==> src/rtl/snf_rxreq.sv <==
// CHI request-channel receiver on the SNF side: L-credit flow control, in-order FIFO,
// valid/ready drain. Optional same-cycle bypass of an empty FIFO under SNF_RXREQ_BYPASS_EN.
package snf_rxreq_pkg;
    typedef struct packed {
        logic [3:0]  qos;
        logic [6:0]  tgtid;
        logic [6:0]  srcid;
        logic [7:0]  txnid;
        logic [5:0]  opcode;
        logic [2:0]  size;
        logic [47:0] addr;
    } reqflit_t;

    localparam logic [5:0] OPC_READNOSNP = 6'h04;
endpackage

module snf_rxreq
    import snf_rxreq_pkg::*;
#(
    parameter int unsigned DEPTH   = 4,
    parameter logic [6:0]  NODE_ID = 7'd0,
    localparam int         CW      = $clog2(DEPTH + 1)
) (
    input  logic          clock,
    input  logic          reset,
    input  reqflit_t      rxreqflit,
    input  logic          rxreqflitv,
    input  logic          rxreqflitpend,
    output logic          rxreqlcrdv,
    output logic          req_valid,
    output reqflit_t      req_flit,
    input  logic          req_ready,
    output logic [CW-1:0] crd_outstanding,
    output logic          err_overflow,
    output logic          err_tgtid
);
    localparam int PW = (DEPTH > 1) ? $clog2(DEPTH) : 1;

    reqflit_t       mem_r [DEPTH];
    logic [PW-1:0]  rd_ptr_r;
    logic [PW-1:0]  wr_ptr_r;
    logic [CW-1:0]  count_r;
    logic [CW-1:0]  crd_r;
    logic           lcrdv_r;
    logic           err_overflow_r;
    logic           err_tgtid_r;

    logic           accept_s;
    logic           bypass_s;
    logic           push_s;
    logic           pop_s;
    logic [CW-1:0]  count_next_s;
    logic [CW-1:0]  crd_next_s;
    logic           lcrdv_next_s;
    logic           unused_pend_s;

    // Pointer advance with wrap at DEPTH (DEPTH need not be a power of two).
    function automatic logic [PW-1:0] ptr_inc(input logic [PW-1:0] ptr);
        if (ptr == PW'(DEPTH - 1)) begin
            return '0;
        end else begin
            return ptr + PW'(1);
        end
    endfunction

    assign unused_pend_s = rxreqflitpend;

    // Accept/push/pop decisions, drain-side outputs and next credit state.
    always_comb begin
        accept_s  = rxreqflitv && (crd_r != '0);
        bypass_s  = 1'b0;
        req_valid = (count_r != '0);
        req_flit  = mem_r[rd_ptr_r];
`ifdef SNF_RXREQ_BYPASS_EN
        if ((count_r == '0) && accept_s) begin
            req_valid = 1'b1;
            req_flit  = rxreqflit;
            bypass_s  = req_ready;
        end else begin
            bypass_s  = 1'b0;
        end
`endif
        push_s       = accept_s && !bypass_s;
        pop_s        = (count_r != '0) && req_ready;
        count_next_s = count_r + CW'(push_s) - CW'(pop_s);
        crd_next_s   = crd_r + CW'(lcrdv_r) - CW'(accept_s);
        // Grant a credit whenever a slot is neither occupied nor already promised.
        lcrdv_next_s = (({1'b0, count_next_s} + {1'b0, crd_next_s}) < (CW + 1)'(DEPTH));
    end

    // FIFO storage, pointers, credit counter and sticky error flags.
    always_ff @(posedge clock) begin
        if (!reset) begin
            for (int i = 0; i < int'(DEPTH); i++) begin
                mem_r[i] <= '0;
            end
            rd_ptr_r       <= '0;
            wr_ptr_r       <= '0;
            count_r        <= '0;
            crd_r          <= '0;
            lcrdv_r        <= 1'b0;
            err_overflow_r <= 1'b0;
            err_tgtid_r    <= 1'b0;
        end else begin
            if (push_s) begin
                mem_r[wr_ptr_r] <= rxreqflit;
                wr_ptr_r        <= ptr_inc(wr_ptr_r);
            end
            if (pop_s) begin
                rd_ptr_r <= ptr_inc(rd_ptr_r);
            end
            count_r <= count_next_s;
            crd_r   <= crd_next_s;
            lcrdv_r <= lcrdv_next_s;
            if (rxreqflitv && (crd_r == '0)) begin
                err_overflow_r <= 1'b1;
            end
            if (accept_s && (rxreqflit.tgtid != NODE_ID)) begin
                err_tgtid_r <= 1'b1;
            end
        end
    end

    assign rxreqlcrdv      = lcrdv_r;
    assign crd_outstanding = crd_r;
    assign err_overflow    = err_overflow_r;
    assign err_tgtid       = err_tgtid_r;

endmodule

==> config.mk <==
export PLATFORM = ihp-sg13g2
export DESIGN_NAME = snf_rxreq
export DESIGN_NICKNAME = d
export VERILOG_FILES = /design/src/rtl/snf_rxreq.sv
export SDC_FILE = /design/constraint.sdc
export NUM_CORES = 1
export LEC_CHECK = 0
export ABC_AREA = 1
export BUFFER_PORTS_ARGS = -buffer_cell sg13g2_buf_2
export CORE_MARGIN = 17
export CORE_UTILIZATION = 53
export CTS_CLUSTER_DIAMETER = 120
export DETAILED_ROUTE_END_ITERATION = 8
export PLACE_DENSITY = 0.86
export REMOVE_ABC_BUFFERS = 1
export SLEW_MARGIN = 20
export SYNTH_ARGS = -nofsm -noshare
export SYNTH_HDL_FRONTEND = slang
export SYNTH_SLANG_ARGS = --single-unit
==> constraint.sdc <==
create_clock -name clock -period 1.2 [get_ports clock]
set_input_delay 0.12 -clock clock [delete_from_list [all_inputs] [get_ports clock]]
set_output_delay 0.12 -clock clock [all_outputs]
set_load 0.005 [all_outputs]
==> results of run 1 <==
==> area by class of cell <==
cell class | count | share of cell area, %
tie | 347 | 5.48
multi-input combinational | 1166 | 25.2
clock buffer | 58 | 5.30
inverter | 184 | 2.24
timing repair buffer | 565 | 24.8
sequential | 347 | 37.0
==> stage by stage <==
stage	hold slack, ns	instances	power [mW]	util (%)	instance area, um2
2_1_floorplan	0.206	2044	19.9	-	30600
3_3_place_gp	0.276	2458	22.5	62.9	34900
6_report	0.0399	2667	37.6	82.8	45900
5_1_grt	0.0199	2667	38.4	82.8	45900
3_5_place_dp	0.280	2459	22.7	62.9	34900
4_1_cts	0.00307	2604	34.3	73.3	40600
==> power by group through the flow <==
stage	Sequential, mW	Combinational, mW	Clock, mW
5_1_grt	17.7	10.3	10.4
6_report	17.7	9.81	10.1
3_3_place_gp	17.5	4.98	0
4_1_cts	17.5	7.02	9.80
2_1_floorplan	17.7	2.16	0
3_5_place_dp	17.6	5.15	0
==> registers in the layout, summed over array words and instances, names as in the netlist, named ones only <==
name,flops
mem_r,332
count_r,3
crd_outstanding,3
rd_ptr_r,2
wr_ptr_r,2
err_overflow,1
err_tgtid,1
rxreqlcrdv,1
==> synthesized netlist by cell type (all sizes together) <==
library cell,number
nand2,531
nand2b,2
tiehi,1
nor2b,3
xor2,3
buf,133
o21ai,334
dfrbpq,347
nor2,14
nand4,1
nor3,6
inv,184
a22oi,83
and2,1
nand3,11
a21oi,174
xnor2,3
==> worst max-delay path, delay by kind of cell <==
family                 cells  cell delay [ns]
AO/OA/AOI/OAI              1             0.09
buffers and inverters      7             0.92
AND/OR/NAND/NOR            4             0.44
==> per-layer routing <==
layer / share of wire [%] / wire, um
Metal2: 51 / 47900
Metal3: 36 / 33700
Metal4: 13 / 12200
Metal5: 0.10 / 94
==> how the worst min path moves through the flow <==
stage / endpoint / start / slack [ns] / cells past startpoint
floorplan: wr_ptr_r[0] / reset / 0.21 / 2
global placement: mem_r[1][54] / mem_r[1][54] / 0.28 / 2
detailed placement: mem_r[1][65] / mem_r[1][65] / 0.28 / 2
CTS: mem_r[3][77] / rxreqflit[77] / 0.003 / 3
global route: mem_r[3][82] / rxreqflit[82] / 0.02 / 3
finish: mem_r[3][77] / rxreqflit[77] / 0.04 / 3
==> cells by family (layout without fill, tap and decap cells) <==
group / Yosys count / after routing / share of synthesized area, %
simple gates: 569 / 569 / 15.1
xor+xnor: 6 / 6 / 0.292
flops: 347 / 347 / 57.0
other cells: 1 / 347 / 0.0243
compound gates: 591 / 591 / 18.5
buf+inv: 317 / 807 / 9.05
==> timing repair <==
| item | in CTS | in global routing |
|---|---|---|
| hold buffers | 82 | 0 |
| pin swaps | 58 | 113 |
| setup buffers | 5 | 64 |
| endpoints found under the setup margin | 236 | 390 |
| resized for setup | 281 | 588 |
| gates cloned | 0 | 0 |
| endpoints found under the hold margin | 82 | 0 |
==> flow_summary.toml, run 1 <==
[outcome]
result_of_the_run = "finished, violations left"
violations = "setup timing"

[grt]
globalRouteTotalUtil_pct = 12.5
initial_antenna_violation_count = 0
gr-total-overflow = 0
grt_metal2_usage_pct = 33.3
gr-max-usage-layer = "Metal2"
largest_net_degree_at_the_start_of_global_routing = 9
grt_pass1_vias = 15500
grt_use_metal3_pct = 17.7
global_route_wire_length_before_repair_um = 110000
globalRoutemetal4Util_pct = 0.712

[layout]
top_library_cells_by_usage_in_the_layout_fill_and_taps_aside = "sg13g2_tiehi (347), sg13g2_dfrbpq_1 (342), sg13g2_nand2_2 (334), sg13g2_o21ai_1 (334), sg13g2_nand2_1 (197)"
nets = 2752
num_antenna_cells = 0
multi_input_comb_area_um2 = 11600
layout_commonest_cell = "sg13g2_tiehi"
area_growth_pct = 54.1
drive_gt1_share_pct = 35.0
final-seq-area_um2 = 17000
nFillCells = 1569

[floorplanning]
fp.dieArea_um2 = 73500
fp.dieH_um = 271
tapCellCount = 0
core_area_um2 = 55500
placementRows = 62
design.portCount = 178
die_w_um = 271
starting_utilization_of_the_core_area_pct = 53.8

[placement]
hpwlAfterDp_um = 48900
global_placer_s_final_weighted_congestion = 0.513
placement.io_buffers = 176
pre_cts_slack_ns = -0.196

[run]
timing.max_cap.violations = 0

[worst_setup_path]
worst-r2r-cell-count = 12
cp_launch_point = "reset"
cp_slowest_stage_delay_ns = 0.34
critical_path.endpoint_type = "flip-flop"
critical_path_required_ns = 1.38
critPathCapture = "mem_r[0][31]"
critical_path.cell_chain = "dlygate4sd3_1 > buf_2 > inv_2 > nor2_2 > inv_2 > nor3_2 > nor2_2 > buf_8 > buf_16 > buf_16 > nand2_2 > o21ai_1"
crit_arrival_ns = 1.58
worst_r2r_startpoint = "crd_outstanding[1]"
critPathLaunchType = "primary input"
r2r_end = "mem_r[0][31]"
setup.worst_path.class = "in2reg"
critical_path.slowest_cell = "sg13g2_dlygate4sd3_1"
timing.reg2reg.setup_slack_ns = -0.18
critical_path_peak_fanout = 8

[power]
power_switching_share_pct = 23.5
power-per-cell-area_nw_per_um2 = 818
pwr-share-seq_pct = 47.0
clock_power_share_pct = 26.8
cellInternalPower_mw = 28.8
cellLeakagePower_nw = 1160
vdd_ir_drop_max_mv = 42.7
pwr-share-comb_pct = 26.1
switchingPower_mw = 8.81

[drt]
route.detailed.drc = 0
drt_iter0_drc = 1587
detailroute.via_count = 17500
firstDrtPassIters = 5
drt.antenna.violating_nets = 0
avgViaCountPerCell = 6.57
routedWlPerCell_um = 35.2
routed_wl_um = 93900

[worst_hold_path]
worst_hold_path_type = "in2reg"

[sta]
final.setup.tns_ns = -33.64
relSlewSlack_pct = 91.8
max_slew.worst_pin.slew_ns = 0.206
fanout_violations = 0
setup_repair_after_global_routing_missed_its_margin = "true"
final_period_minus_worst_setup_slack_ns = 1.40
setup-violations-final = 403
max_clock_freq_mhz = 712
drv_slew = 0
finalCritPeriodShare_pct = 117
timing_hold_violations_final = 0
postLayoutSetupSlackWorst_ns = -0.204
worst_clock_skew_ns = 0.00531

[clock_tree]
max-clock-path-buffers = 3
h_tree_level_count = 3
clkTransAtPathRegs_ns = 0.03
worst_skew_pair_latency_ns = 0.32
clkSinkCount = 347
tritoncts.num_buffers = 53
cts-root-buf = "sg13g2_buf_8"
tritoncts_clock_tree = "done"

[yosys]
synth.yosys.warnings = 1
ys_types = 27
synth_cells = 1831
share_of_the_synthesized_area_in_the_top_cell_type_pct = 57.0
synth_area_um2 = 29800
netlist.top_cell.by_area = "sg13g2_dfrbpq_1"
syn_area_per_cell_um2 = 16.3
ys_seq_area_share_pct = 57.0
synthTopCellsByArea = "sg13g2_dfrbpq_1 (57%), sg13g2_nand2_1 (11%), sg13g2_o21ai_1 (10%)"
ff_latch_count_synth = 347
Power figures use the tool's default switching activity.
==> run 2, diff against run 1 <==
--- a/config.mk
+++ b/config.mk
@@ -5,7 +5,6 @@
 export SDC_FILE = /design/constraint.sdc
 export NUM_CORES = 1
 export LEC_CHECK = 0
-export ABC_AREA = 1
 export BUFFER_PORTS_ARGS = -buffer_cell sg13g2_buf_2
 export CORE_MARGIN = 17
 export CORE_UTILIZATION = 53
==> flow_summary.toml, run 2 <==
[worst_setup_path]
cpMostUsedCell = "sg13g2_buf_2"
setup.worst_path.class = "reg2out"
critical_path.cell_chain = "buf_8 > buf_2 > mux4_1 > buf_2"
critical_path.slowest_cell = "sg13g2_dfrbpq_2"
critPathLaunchType = "flip-flop"
critical_path_peak_fanout = 8
cp_slowest_stage_delay_ns = 0.25
critical_path_required_ns = 1.08
worst_r2r_startpoint = "crd_outstanding[0]"
crit_arrival_ns = 1.17
critical_path.endpoint_type = "primary output"

[yosys]
synthTopCellsByArea = "sg13g2_dfrbpq_1 (57%), sg13g2_mux4_1 (11%), sg13g2_nand2_1 (8.2%)"
synth_cells = 1467
syn_area_per_cell_um2 = 20.3
ys_types = 34
netlist.top_cell.by_area = "sg13g2_dfrbpq_1"
share_of_the_synthesized_area_in_the_top_cell_type_pct = 57.1
dominantRegCellSynth = "sg13g2_dfrbpq_1"
post_synth_most_frequent_cells = "sg13g2_dfrbpq_1 (347), sg13g2_nand2_1 (336), sg13g2_o21ai_1 (174)"
ff_latch_count_synth = 347
yosys.cell_count.top_type = "sg13g2_dfrbpq_1"
ys_seq_area_share_pct = 57.1
synth_area_um2 = 29800
synth.yosys.warnings = 1

[layout]
drive_gt1_share_pct = 18.9
top_library_cells_by_usage_in_the_layout_fill_and_taps_aside = "sg13g2_tiehi (347), sg13g2_dfrbpq_1 (345), sg13g2_nand2_1 (328), sg13g2_buf_2 (213), sg13g2_o21ai_1 (174)"
max_ffs_per_register = 332
nets = 2331
area_growth_pct = 35.3
multi_input_comb_area_um2 = 9740
max_flop_register = "mem_r"
finish.utilization_pct = 72.6
layout_commonest_cell = "sg13g2_tiehi"
nFillCells = 2077
num_antenna_cells = 0
final-seq-area_um2 = 17000

[power]
power-per-cell-area_nw_per_um2 = 692
power.total_mw = 27.9
cellLeakagePower_nw = 1350
vdd_ir_drop_max_mv = 11.9

[sta]
postLayoutSetupSlackWorst_ns = -0.0899
max_clock_freq_mhz = 775
setup-violations-final = 105
relSlewSlack_pct = 90.5
finalCritPeriodShare_pct = 107
fanout_violations = 0
worst_clock_skew_ns = 0.0127
max_slew.worst_pin.slew_ns = 0.239
final.setup.tns_ns = -3.88
final_period_minus_worst_setup_slack_ns = 1.29
setup_repair_after_global_routing_missed_its_margin = "true"
timing_hold_violations_final = 0
worst_hold_slack_ns = 0.0166
drv_slew = 0

[clock_tree]
clkTransAtPathRegs_ns = 0.03
clkSinkCount = 347
cts-root-buf = "sg13g2_buf_8"
max-clock-path-buffers = 3
h_tree_level_count = 3
worst_skew_pair_latency_ns = 0.32
tritoncts.num_buffers = 53
tritoncts_clock_tree = "done"

[drt]
avgViaCountPerCell = 6.30
firstDrtPassIters = 5
routed_wl_um = 71600
detailroute.via_count = 14200
route.detailed.drc = 0
routedWlPerCell_um = 31.9
drt.antenna.violating_nets = 0
drt_iter0_drc = 1281

[worst_hold_path]
start_point_of_the_worst_hold_path = "rxreqflit[54]"
worst_hold_path_type = "in2reg"

[grt]
largest_net_degree_at_the_start_of_global_routing = 9
grt_use_metal3_pct = 16.1
globalRoutemetal4Util_pct = 0.537
global_route_wire_length_before_repair_um = 99700
gr-max-usage-layer = "Metal2"
grt_metal2_usage_pct = 30.9
initial_antenna_violation_count = 0
grt_pass1_vias = 13500
globalRouteTotalUtil_pct = 11.5
gr-total-overflow = 0

[placement]
placement.io_buffers = 176
pre_cts_slack_ns = -0.164
global_placer_s_final_weighted_congestion = 0.523
hpwlAfterDp_um = 45200

[run]
timing.max_cap.violations = 0

[floorplanning]
fp.dieArea_um2 = 73500
placementRows = 62
design.portCount = 178
core_area_um2 = 55500
tapCellCount = 0
fp.dieH_um = 271
starting_utilization_of_the_core_area_pct = 53.7
die_w_um = 271

[outcome]
violations = "setup timing"
result_of_the_run = "finished, violations left"
-- run 2: worst paths after layout --
kind | cells past startpoint | endpoint | slack (ns)
worst max-delay path | 4 | req_flit[49] | -0.09
worst min-delay path | 3 | mem_r[2][54] | 0.02
worst max register to register | 10 | mem_r[3][49] | -0.09
worst min register to register | 2 | err_overflow | 0.28
-- run 2: per-layer routing --
metal   up-vias  wire (um)
Metal1     6599          -
Metal2     6711      38900
Metal3      844      26600
Metal4        4       6020
Metal5        -         13
-- run 2: metrics by stage --
stage / cells / area [um2]
3_3_place_gp: 2072 / 34400
2_1_floorplan: 1694 / 30100
6_report: 2246 / 40300
4_1_cts: 2224 / 39000
3_5_place_dp: 2074 / 34400
5_1_grt: 2246 / 40300
-- run 2: area by class of cell --
cell class / count / share of cell area [%]
flip-flops and latches: 347 / 42.2
multi-input cells: 827 / 24.2
inverters: 173 / 2.37
tie cells: 347 / 6.25
clock buffers: 58 / 6.04
repair buffers: 494 / 19.0
-- run 2: kinds of logic (layout without fill, tap and decap cells) --
group           after synthesis  count (layout)  synth area share [%]
compound gates              354             354                  11.8
xor+xnor                      6               6                 0.292
buf+inv                     292             725                  10.4
flops                       347             347                  57.1
mux                          83              83                  10.6
other cells                   1             347                0.0244
simple gates                384             384                  9.72
-- run 2: repair_timing --
action,4_1_cts,5_1_grt
resized for setup,74,119
setup buffers,12,29
hold buffers,80,0
setup endpoints to repair,207,352
pin swaps,28,107
hold endpoints to repair,227,0
-- run 2: worst max-delay path: cells and delay by family (launching register included) --
family,cells,cell delay (ns)
buffers and inverters,3,0.40
flip-flops,1,0.25
multiplexers,1,0.20
-- run 2: where the power goes --
group          total (mW)  internal (mW)  switching, mW
Combinational        1.94           1.07          0.873
Clock                9.90           6.45           3.44
Sequential           16.0           15.9         0.0888
